[config.mk]
export PLATFORM = ihp-sg13g2
export DESIGN_NAME = alu_4bit
export DESIGN_NICKNAME = d
export VERILOG_FILES = /design/src/rtl/alu_pkg.sv /design/src/rtl/alu_4bit_datapath.sv /design/src/rtl/alu_4bit.sv
export SDC_FILE = /design/constraint.sdc
export NUM_CORES = 1
export LEC_CHECK = 0
export CAP_MARGIN = 20
export CELL_PAD_IN_SITES_DETAIL_PLACEMENT = 1
export CELL_PAD_IN_SITES_GLOBAL_PLACEMENT = 1
export CORE_MARGIN = 20
export CORE_UTILIZATION = 30
export CTS_BUF_LIST = sg13g2_buf_8
export DETAILED_ROUTE_END_ITERATION = 12
export DONT_BUFFER_PORTS = 1
export MAX_ROUTING_LAYER = Metal4
export PLACE_DENSITY = 0.52
export RECOVER_POWER = 100
export SYNTH_ARGS = -nofsm -noshare
export SYNTH_HDL_FRONTEND = slang
export SYNTH_SLANG_ARGS = --single-unit
[constraint.sdc]
create_clock -name clk -period 1.5 [get_ports clk]
set_clock_uncertainty 0.2 [all_clocks]
set_input_delay 0.3 -clock clk [delete_from_list [all_inputs] [get_ports clk]]
set_output_delay 0.3 -clock clk [all_outputs]
set_load 0.01 [all_outputs]
[src/rtl/alu_pkg.sv]
// Shared constants for the registered 4-bit ALU: default width and 3-bit opcodes.
package alu_pkg;

    localparam int ALU_WIDTH = 4;

    typedef logic [2:0] alu_op_t;

    localparam alu_op_t OP_ADD = 3'b000;
    localparam alu_op_t OP_SUB = 3'b001;
    localparam alu_op_t OP_AND = 3'b010;
    localparam alu_op_t OP_OR  = 3'b011;
    localparam alu_op_t OP_XOR = 3'b100;
    localparam alu_op_t OP_NOT = 3'b101;
    localparam alu_op_t OP_SHL = 3'b110;
    localparam alu_op_t OP_SHR = 3'b111;

endpackage

[src/rtl/alu_4bit_datapath.sv]
// Combinational ALU core: {carry, result} = f(a, b, alu_sel), no state.
module alu_4bit_datapath
    import alu_pkg::*;
#(
    parameter int WIDTH = ALU_WIDTH
) (
    input  logic [WIDTH-1:0] a,
    input  logic [WIDTH-1:0] b,
    input  alu_op_t          alu_sel,
    output logic [WIDTH-1:0] result,
    output logic             carry
);

    logic [WIDTH:0] sum;
    logic [WIDTH:0] diff;

    // The extra top bit is the carry-out for ADD and the borrow (a < b) for SUB.
    assign sum  = {1'b0, a} + {1'b0, b};
    assign diff = {1'b0, a} - {1'b0, b};

    always_comb begin
        // NOTE: defaults first so every path through the case drives both outputs; no latch.
        result = '0;
        carry  = 1'b0;
        case (alu_sel)
            OP_ADD: {carry, result} = sum;
            OP_SUB: {carry, result} = diff;
            OP_AND: result = a & b;
            OP_OR:  result = a | b;
            OP_XOR: result = a ^ b;
            OP_NOT: result = ~a;
            OP_SHL: begin
                result = {a[WIDTH-2:0], 1'b0};
                carry  = a[WIDTH-1];
            end
            OP_SHR: begin
                result = {1'b0, a[WIDTH-1:1]};
                carry  = a[0];
            end
            default: ;
        endcase
    end

endmodule

[src/rtl/alu_4bit.sv]
// Registered 4-bit ALU: combinational datapath followed by one output register stage.
module alu_4bit
    import alu_pkg::*;
#(
    parameter int WIDTH = ALU_WIDTH
) (
    input  logic             clk,
    input  logic             rst_n,
    input  logic [WIDTH-1:0] A,
    input  logic [WIDTH-1:0] B,
    input  logic [2:0]       ALU_Sel,
    output logic [WIDTH-1:0] Result,
    output logic             Carry
);

    logic [WIDTH-1:0] result_d;
    logic [WIDTH-1:0] result_q;
    logic             carry_d;
    logic             carry_q;

    alu_4bit_datapath #(
        .WIDTH(WIDTH)
    ) u_datapath (
        .a      (A),
        .b      (B),
        .alu_sel(ALU_Sel),
        .result (result_d),
        .carry  (carry_d)
    );

    always_ff @(posedge clk) begin
        // NOTE: non-blocking updates for flops; reset is synchronous, so it lives only in the clocked branch.
        if (!rst_n) begin
            result_q <= '0;
            carry_q  <= 1'b0;
        end else begin
            result_q <= result_d;
            carry_q  <= carry_d;
        end
    end

    assign Result = result_q;
    assign Carry  = carry_q;

endmodule

Word level (Yosys, flattened, before mapping) --
Cells that the tools add are included.
Storage, ports and cells: bits in writable memories 0, bits of input ports 13, bits in read-only memories 0, register bits 5, output and inout port bits 5, memories kept 0, logic and storage cells 18, latch bits 0
Operators by class: equality and inequality tests 7, multipliers 0, add/sub/neg operators 2, bitwise logic cells 4, div/mod/pow operators 0, shift-type cells 0, $lt $le $gt $ge 0, multiplexer cells 2, reduce and logical (&&, ||, !) cells 1
Operators with widths (count):
- case mux 4 bit (8 select lines) | 1
- == test 3 bit, second input constant | 4
- == test 3 x 2 -> 1 bit, second input constant | 2
- adder 4 x 4 -> 5 bit | 1
- subtractor 4 x 4 -> 5 bit | 1
- bitwise AND 4 bit | 1
- NOT 4 bit | 1
- OR 4 bit | 1
- case mux 1 bit (4 select lines) | 1
- XOR 4 bit | 1
- == test 3 x 1 -> 1 bit, second input constant | 1
- logical NOT 3 bit | 1

Depth between registers and ports, before layout --
Gate-level depths: netlist (run 1).
depth in word-level cells 2, depth in mapped cells 7, gate-level depth less buffers 5

Hierarchy --
A second synthesis (run 1) with hierarchy kept.
Second synthesis, totals: cells, all modules 118, area total of the unflattened synthesis 1400.6 sq um
By module, submodules not included:
- alu_4bit_datapath | sequential area each 0.0 sq um, cells an instance 107, area each 1103.0 sq um, instances 1
- alu_4bit | sequential area each 244.9 sq um, cells an instance 11, area each 297.6 sq um, instances 1

Worst setup path after synthesis (run 1) --
Ideal clock, no wire load.
kind input-to-reg, from input B[0], to register result_q[3], in the netlist Result[3], library setup time 0.125 ns, path slack 0.288 ns, path buffers 1, arrival 0.888 ns, required time 1.175 ns, stages 6, path through buf_8 -> nor2b_2 -> o21ai_1 -> a21o_1 -> a221oi_1 -> a21oi_1
On the way: cells in the longest elaborated chain, start to end 2, elaborated cells between the ends (all ways) 3, classes of those cells add/sub: 2; mux: 1
RTL lines:
- start, declared | line alu_4bit.sv:10 | input logic [WIDTH-1:0] B,
- subtractor 4 x 4 -> 5 bit / adder 4 x 4 -> 5 bit (equally long branches) | line alu_4bit_datapath.sv:19, alu_4bit_datapath.sv:18
- case mux 4 bit (8 select lines) * | line alu_4bit_datapath.sv:25 | case (alu_sel)
- end signal, assigned | line alu_4bit.sv:37 | result_q <= result_d;
- end, declared | line alu_4bit.sv:17 | logic [WIDTH-1:0] result_q;
Every way passes the cells marked *; elsewhere a longest branch is shown, timed or not. A chain may end at the register's enable or synchronous reset.

Final worst setup path (run 1) --
Same ends and word-level chain as after synthesis.

==> out/metrics.cfg, run 1 <==
[grt]
grt_use_total_pct = 5.41
grt_overflow = 0
antenna_found_initial = 0
grt_max_degree = 20
grt_pass1_wl_mm = 5.51
grt_pass1_vias = 858

[run]
maxCapViolCount = 0

[clock_tree]
cts_sinks = 5
cts_root_buffer = buf_8
cts_buffer_depth = 2
tritoncts = built
cts_setup_buffers = 0
path_clk_slew_ns = 0.02
htree_levels = 1
numCtsBuffers = 3
cts_resized = 0
ctsHoldBuffers = 0

[logic_synthesis]
synthTopCellsByArea = dfrbpq_1 16%, o21ai_1 9.7%, a21oi_1 7.3%
syn_area_per_cell_um2 = 12.6
seq_area_frac_synth_pct = 16.4
synth_top_area_cell = dfrbpq_1
synth_warnings = 1
yosysTopAreaCellShare_pct = 16.4
synth_area_um2 = 1500
synth.distinct_cells = 29
syn_inst = 119
synth-seq-cells = 5

[die]
io_pins = 18
die_area_um2 = 12200
placement_rows = 17
core_um2 = 4500
die_y_um = 111
die_w_um = 111
start_util_pct = 33.2
nWellTaps = 0

[critical_path]
critPathKind = in2reg
worstSetupStartpointType = primary input
critPathCaptureType = flop
critPathMaxFanout = 9
required_ns = 1.29
crit_arrival_ns = 1.00

[timing]
drv_fanout = 0
hold_viol = 0
rsz0062_at_grt = false
setup_slack_ns = 0.289
slew_headroom_pct = 91.2
period_share_pct = 80.7
post-route-min-period_ns = 1.21
fmax_mhz = 826
timing.setup.tns_ns = 0
setup_viol = 0
worstMarginPinSlew_ns = 0.220
final_max_slew_viol_count = 0

[detailed_routing]
drc = 0
wl_per_cell_um = 28.2
avgViaCountPerCell = 6.90
drtIter0Drc = 44
dr.pass1.iters = 4
ant_nets = 0
wl_metal4_um = 24
num_vias = 807
wl_metal3_mm = 1.49
drt_wl_total_mm = 3.30
wl_metal2_mm = 1.79

[power_and_ir_drop]
pwr-share-comb_pct = 17.9
leakagePower_uw = 0.185
p_per_area_nw_per_um2 = 348
switching_share_pct = 19.5
total_power_uw = 475
switching_power_uw = 92.5
power_frac_seq_pct = 41.7
p_int_uw = 382
pwr-share-clk_pct = 40.4
vdd_ir_drop_max_v = 0.000646

[cells_and_area]
fin_area_um2 = 1370
area_growth_pct = -8.73
fin_nets = 131
drive_gt1_share_pct = 3.42
antenna-diode-count = 0
final_common_cell = o21ai_1
fin_util_pct = 30.3
final_cell_mix = 16 x o21ai_1, 12 x a21oi_1, 9 x nor2b_1

[min_path]
holdCritStartpoint = rst_n
hold_path_class = in2reg
worstHoldPathCells = 2
min_to = Carry$_SDFF_PN0_

[place]
gp_congestion = 0.596
dp_hpwl_mm = 2.59
dpl_cell_area_um2 = 1290
preCtsSetupSlack_ns = 0.208
place.port_buffers = 0

[run_status]
status = complete, no violations

-- critical path, cell delays in order --
cell and delay (ns):
nor2b_1 0.16, o21ai_1 0.14, a21o_1 0.13, a221oi_1 0.16, a21oi_1 0.10
-- logic make-up (layout without fill, tap and decap cells) --
kind of cell    Yosys count  in the layout  synth area share (%)
xor+xnor                  4              4                  3.88
buf+inv                  15              9                  17.3
mux                       2              2                  2.42
flops                     5              5                  16.4
simple gates             50             50                  30.7
compound gates           42             42                  28.8
other cells               1              5                 0.485
-- final cells by class --
class	count	area, µm²
fillers	366	3140
flip-flops and latches	5	245
tie cells	5	36.3
inverters	5	27.2
multi-input cells	98	982
clock buffers	3	70.8
clock inverters	1	5.44
-- synthesized netlist by cell type --
| library cell | number |
|---|---|
| nor3_1 | 1 |
| a21o_1 | 6 |
| mux2_1 | 2 |
| nor2_1 | 8 |
| dfrbpq_1 | 5 |
| buf_16 | 2 |
| nand2b_1 | 4 |
| nand3_1 | 4 |
| nor2b_1 | 8 |
| and3_1 | 2 |
| buf_2 | 2 |
| buf_8 | 4 |
| and4_1 | 1 |
| or3_1 | 1 |
| and2_1 | 5 |
| nand3b_1 | 1 |
| nor2_2 | 1 |
| nand4_1 | 5 |
| o21ai_1 | 16 |
| a22oi_1 | 4 |
| xnor2_1 | 2 |
| buf_4 | 2 |
| tiehi | 1 |
| a21oi_1 | 12 |
| nand2_1 | 8 |
| inv_1 | 5 |
| a221oi_1 | 4 |
| xor2_1 | 2 |
| nor2b_2 | 1 |
-- power by group through the flow --
stage	Combinational, µW	Clock (µW)	Sequential, µW
finish	84.9	192	198
detailed placement	84.9	0	200
floorplan	108	0	198
global placement	85.5	0	200
global route	96.2	204	199
CTS	85.5	197	199
-- routing by layer --
layer | GRT usage [%] | up-vias | part of all wire (%)
Metal1 | - | 415 | -
Metal2 | 10.2 | 386 | 54
Metal3 | 5.89 | 6 | 45
Metal4 | 0 | 0 | 0.73
Metal5 | - | - | 0
-- how the worst max path moves through the flow --
stage,from,to,slack [ns],cells after the start
CTS,A[3],Result[3]$_SDFF_PN0_,0.33,5
floorplan,B[0],Result[3]$_SDFF_PN0_,0.29,6
global placement,A[3],Result[3]$_SDFF_PN0_,0.18,5
global route,B[0],Result[3]$_SDFF_PN0_,0.20,5
detailed placement,A[3],Result[3]$_SDFF_PN0_,0.21,5
finish,B[0],Result[3]$_SDFF_PN0_,0.29,5
-- sequential cells by signal, indices dropped and copies added (netlist names) --
signal  flops
Carry       1
Result      4
-- per-stage QoR --
stage | hold WS, ns | cells
after CTS | 0.0714 | 117
final | 0.0731 | 117
after global placement | 0.193 | 113
after global routing | 0.0859 | 117
after floorplan | 0.187 | 123
after detailed placement | 0.195 | 113
Note: power is estimated with default switching activity, not from simulation.
==> run 2: changes to the inputs <==
--- a/config.mk
+++ b/config.mk
@@ -5,16 +5,17 @@
 export SDC_FILE = /design/constraint.sdc
 export NUM_CORES = 1
 export LEC_CHECK = 0
+export ABC_AREA = 1
 export CAP_MARGIN = 20
 export CELL_PAD_IN_SITES_DETAIL_PLACEMENT = 1
 export CELL_PAD_IN_SITES_GLOBAL_PLACEMENT = 1
-export CORE_MARGIN = 20
-export CORE_UTILIZATION = 30
+export CORE_AREA = 20 20 83 86
 export CTS_BUF_LIST = sg13g2_buf_8
 export DETAILED_ROUTE_END_ITERATION = 12
+export DIE_AREA = 0 0 103 106
 export DONT_BUFFER_PORTS = 1
 export MAX_ROUTING_LAYER = Metal4
-export PLACE_DENSITY = 0.52
+export PLACE_DENSITY = 0.55
 export RECOVER_POWER = 100
 export SYNTH_ARGS = -nofsm -noshare
 export SYNTH_HDL_FRONTEND = slang
==> constraint.sdc (replaced) <==
create_clock -name clk -period 1 [get_ports clk]
set_clock_uncertainty 0.2 [all_clocks]
set_input_delay 0.2 -clock clk [delete_from_list [all_inputs] [get_ports clk]]
set_output_delay 0.2 -clock clk [all_outputs]
set_load 0.01 [all_outputs]
==> run 2 against run 1 <==
  * Via count shrank 4.3%
  * Cell area rose by 11%
  * Routed wire length is 4.7% lower
  * Total power rose by 57%
  * Sequential cell count stayed put
  * Sequential share of layout area is 1.8 points lower
  * Highest routed layer is now Metal3
  * Combinational power grew 88%
  * Worst hold slack worse by 0.046 ns
  * Worst setup slack worse by 0.29 ns
  * Critical endpoint unchanged
==> out/metrics.cfg, run 2 <==
[critical_path]
cp_common_cell = nand2_2
critPathCapture = Result[3]$_SDFF_PN0_
crit_family = simple AND/OR/NAND/NOR gates
critPathCaptureType = flop
worstSetupStartpointType = primary input
startpoint = A[0]
critPathKind = in2reg
slowest_stage = o21ai_1
critPathMaxFanout = 5
path_cells = nand2_2 > o21ai_1 > nand2_2 > nand2_1 > nand2_2 > nand2_2 > nand2_2 > nand2_2 > nor2_2 > nor2b_2
path_depth = 10
required_ns = 0.80
slowest_delay_ns = 0.15
crit_arrival_ns = 0.80
cp.buffers_inverters = 0

[place]
place.port_buffers = 0
gp_congestion = 0.614
dpl.cell_count = 135
dp_hpwl_mm = 2.68
dpl_cell_area_um2 = 1370

[timing]
timing.setup.tns_ns = 0
period_share_pct = 99.9
final_max_slew_viol_count = 0
worstMarginPinSlew_ns = 0.196
hold_viol = 0
rsz0062_at_grt = true
slew_headroom_pct = 92.2
fmax_mhz = 1000
post-route-min-period_ns = 0.999
drv_fanout = 0
hold_ws_ns = 0.0272
setup_viol = 0

[power_and_ir_drop]
pwr-share-clk_pct = 38.7
p_per_area_nw_per_um2 = 491
switching_power_uw = 162
power_frac_seq_pct = 39.9
vdd_ir_drop_max_v = 0.00136
p_int_uw = 583
switching_share_pct = 21.8
total_power_uw = 746
pwr-share-comb_pct = 21.4
leakagePower_uw = 0.131

[logic_synthesis]
synth_comb_area_leader = simple AND/OR/NAND/NOR gates
synthTopCellsByArea = dfrbpq_1 21%, nand2_1 12%, nor2_1 7.6%
synth_warnings = 1
synth-seq-cells = 5
synth.distinct_cells = 26
synth_mux_area_share_pct = 0
synth_top_area_cell = dfrbpq_1
synthSimpleGateAreaFrac_pct = 49.2
seq_area_frac_synth_pct = 21.4
synth_area_um2 = 1150
synth_commonest_cells = 19 x nand2_1, 12 x inv_1, 12 x nor2_1, 9 x nand3_1, 8 x a21oi_1
synth_compound_area_share_pct = 17.2
syn_inst = 107
yosysTopAreaCellShare_pct = 21.4
ys.flop_type = dfrbpq_1
synth-xor-area-share_pct = 2.53
syn_area_per_cell_um2 = 10.7
yosysMostFrequentCell = nand2_1

[detailed_routing]
dr.pass1.iters = 4
drtIter0Drc = 45
drt_wl_total_mm = 3.15
wl_per_cell_um = 22.0
num_vias = 772
ant_nets = 0
drc = 0
avgViaCountPerCell = 5.40

[die]
io_pins = 18
die_w_um = 103
placement_rows = 16
die_area_um2 = 10900
start_util_pct = 30.4
core_um2 = 3770
die_y_um = 106
nWellTaps = 0

[clock_tree]
cts_root_buffer = buf_8
htree_levels = 1
cts_buffer_depth = 2
cts_sinks = 5
numCtsBuffers = 3
tritoncts = built
path_clk_slew_ns = 0.02

[cells_and_area]
fill_cells = 309
largest_reg_flops = 4
fin_area_um2 = 1520
fin_cells = 143
antenna-diode-count = 0
area_growth_pct = 32.4
fin_nets = 157
final_cell_mix = 24 x buf_1, 15 x nand2_1, 11 x nand2_2, 11 x nor2_1, 11 x inv_1
final_common_cell = buf_1
drive_gt1_share_pct = 21.0

[run]
maxCapViolCount = 0

[grt]
grt_use_total_pct = 5.98
grt_overflow = 0
grt_pass1_wl_mm = 5.11
grt_max_degree = 11
grt_pass1_vias = 824
antenna_found_initial = 0

[min_path]
worstHoldPathCells = 2
hold_path_class = in2reg

[run_status]
status = complete, no violations

==> run 2: cell families (layout without fill, tap and decap cells) <==
kind of cell              after synthesis  count (layout)
and+or+nand+nor                        64              64
AOI/OAI and AO/OA                      20              20
buffers and inverters                  15              47
DFF                                     5               5
xor gates and xnor gates                2               2
other                                   1               5
==> run 2: how the worst min path moves through the flow <==
stage | startpoint | endpoint | slack (ns)
CTS | ALU_Sel[1] | Carry$_SDFF_PN0_ | 0.04
detailed placement | rst_n | Result[3]$_SDFF_PN0_ | 0.10
finish | ALU_Sel[1] | Carry$_SDFF_PN0_ | 0.03
floorplan | rst_n | Result[3]$_SDFF_PN0_ | 0.1
global route | ALU_Sel[1] | Carry$_SDFF_PN0_ | 0.06
global placement | rst_n | Result[3]$_SDFF_PN0_ | 0.10
==> run 2: power by group through the flow <==
stage / registers, µW / logic [µW] / clock network (µW)
6_report: 298 / 160 / 289
3_5_place_dp: 300 / 149 / 0
2_1_floorplan: 298 / 104 / 0
5_1_grt: 299 / 181 / 301
4_1_cts: 298 / 153 / 294
3_3_place_gp: 300 / 143 / 0
==> run 2: area by class of cell <==
type	instances	area (µm²)	share of cell area, %
multi-input cells	86	835	55.0
flip-flops and latches	5	245	16.1
repair buffers	29	232	15.3
inverters	14	94.3	6.21
clock buffers	3	70.8	4.66
tie cells	5	36.3	2.39
clock inverters	1	5.44	0.358
==> run 2: metal layers <==
layer,wire (µm),part of all wire (%),track usage (%)
Metal5,0,0,-
Metal4,0,0,0
Metal3,1380,44,6.19
Metal2,1760,56,11.7
==> run 2: what timing repair did <==
action,4_1_cts,5_1_grt
hold endpoints to repair,1,0
pin swaps,1,14
resized for setup,2,8
setup buffers,0,4
endpoints found under the setup margin,2,5
hold buffers,1,0
==> run 2: through the flow <==
step                setup slack, ns  utilization, %
floorplan                   -0.0481               -
finish                      0.00131            40.2
global placement             -0.146            36.3
CTS                         0.00306            39.0
detailed placement           -0.165            36.3
global route                -0.0676            40.2
==> run 3: changes to the inputs <==
--- a/config.mk
+++ b/config.mk
@@ -14,6 +14,7 @@
 export DETAILED_ROUTE_END_ITERATION = 12
 export DIE_AREA = 0 0 103 106
 export DONT_BUFFER_PORTS = 1
+export GPL_TIMING_DRIVEN = 0
 export MAX_ROUTING_LAYER = Metal4
 export PLACE_DENSITY = 0.55
 export RECOVER_POWER = 100
==> run 3 against run 2 <==
  * The run now ends with setup timing unresolved
  * Routed wire length shrank 4.7%
  * Die area is the same
  * Clock-buffer cell count is the same
  * Worst hold slack gained 0.020 ns
  * Largest cell class unchanged
==> out/metrics.cfg, run 3 (synthesis gave the netlist of run 2 again) <==
[run_status]
status = finished with violations
violations = setup timing

[grt]
grt_pass1_vias = 782
antenna_found_initial = 0
grt_use_total_pct = 5.63
grt_max_degree = 8
grt_overflow = 0
grt_pass1_wl_mm = 4.72

[detailed_routing]
drtIter0Drc = 70
dr.pass1.iters = 4
avgViaCountPerCell = 5.49
top_layer = Metal4
ant_nets = 0
drc = 0
wl_per_cell_um = 22.9
drt_wl_total_mm = 3.00
num_vias = 719
wl_metal4_um = 17
wl_metal3_mm = 1.24
wl_metal2_mm = 1.74

[cells_and_area]
fin_cells = 131
final_cell_mix = 17 x nand2_1, 13 x buf_1, 11 x inv_1
largest_reg_flops = 4
drive_gt1_share_pct = 23.7
area_growth_pct = 30.9
fill_cells = 304
final_common_cell = nand2_1
fin_util_pct = 39.8
fin_nets = 145
antenna-diode-count = 0

[critical_path]
worstSetupStartpointType = primary input
cp.buffers_inverters = 3
critPathKind = in2reg
path_cells = buf_16 > buf_16 > nand3_1 > buf_1 > nand2_1 > o21ai_1 > a21oi_1
slowest_stage = nand3_1
critPathMaxFanout = 7
required_ns = 0.78
crit_family = buffers and inverters
cp_common_cell = buf_16
slowest_delay_ns = 0.16
crit_arrival_ns = 0.80
critPathCaptureType = flop

[clock_tree]
htree_levels = 1
path_clk_slew_ns = 0.02
cts_sinks = 5
numCtsBuffers = 3
tritoncts = built
cts_root_buffer = buf_8
cts_buffer_depth = 2

[power_and_ir_drop]
total_power_uw = 746
vdd_ir_drop_max_v = 0.000828
leakagePower_uw = 0.136
p_per_area_nw_per_um2 = 497

[timing]
hold_viol = 0
fmax_mhz = 975
timing.setup.tns_ns = -0.0807
setup_viol = 5
slew_headroom_pct = 93.1
period_share_pct = 103
rsz0062_at_grt = true
post-route-min-period_ns = 1.03
final_max_slew_viol_count = 0
setup_slack_ns = -0.0257
drv_fanout = 0
worstMarginPinSlew_ns = 0.172

[die]
die_area_um2 = 10900
start_util_pct = 30.4
core_um2 = 3770
die_y_um = 106
die_w_um = 103
placement_rows = 16
io_pins = 18
nWellTaps = 0

[min_path]
min_to = Result[2]$_SDFF_PN0_
worstHoldPathCells = 2
hold_path_class = in2reg
holdCritStartpoint = rst_n

[place]
dp_hpwl_mm = 2.34
gp_congestion = 0.592
place.port_buffers = 0
dpl.cell_count = 112

[run]
maxCapViolCount = 0

run 3: worst max-delay path by stage:
stage                                       to  cells after the start       start  slack [ns]
after global routing      Result[1]$_SDFF_PN0_                      8  ALU_Sel[1]        -0.1
after CTS                 Result[1]$_SDFF_PN0_                      9  ALU_Sel[1]       -0.04
final                     Result[0]$_SDFF_PN0_                      7  ALU_Sel[1]       -0.03
after detailed placement  Result[1]$_SDFF_PN0_                      8  ALU_Sel[1]       -0.35
after floorplan           Result[3]$_SDFF_PN0_                      8        A[1]       -0.05
after global placement    Result[3]$_SDFF_PN0_                     10        A[0]       -0.15
run 3: report_power, final:
part           internal (µW)  switching (µW)
logic                   73.0            88.4
registers                291            6.81
clock network            222            64.9
run 3: area by class of cell:
type / instances / area [µm²] / share of cell area [%]
tie: 5 / 36.3 / 2.42
multi-input combinational: 86 / 849 / 56.6
clock inverter: 1 / 5.44 / 0.363
buffer: 1 / 45.4 / 3.02
timing repair buffer: 16 / 165 / 11.0
inverter: 14 / 83.5 / 5.56
clock buffer: 3 / 70.8 / 4.72
sequential: 5 / 245 / 16.3
run 3: layer usage:
layer / up-vias / global-route usage [%]
Metal5: - / -
Metal4: 0 / 0
Metal1: 402 / -
Metal3: 4 / 5.69
Metal2: 313 / 11.2
run 3: repair_timing:
item / CTS / global route
setup buffers: 10 / 4
hold endpoints to repair: 1 / 0
resized for setup: 8 / 6
hold buffers: 1 / 0
pin swaps: 11 / 8
setup endpoints to repair: 5 / 5
run 3: stage by stage:
step	worst slack [ns]	hold WS (ns)	cell area, µm²
2_1_floorplan	-0.0481	0.0988	1200
3_3_place_gp	-0.151	0.101	1200
3_5_place_dp	-0.351	0.101	1210
4_1_cts	-0.0448	0.0635	1450
5_1_grt	-0.0987	0.0666	1500
6_report	-0.0257	0.0470	1500
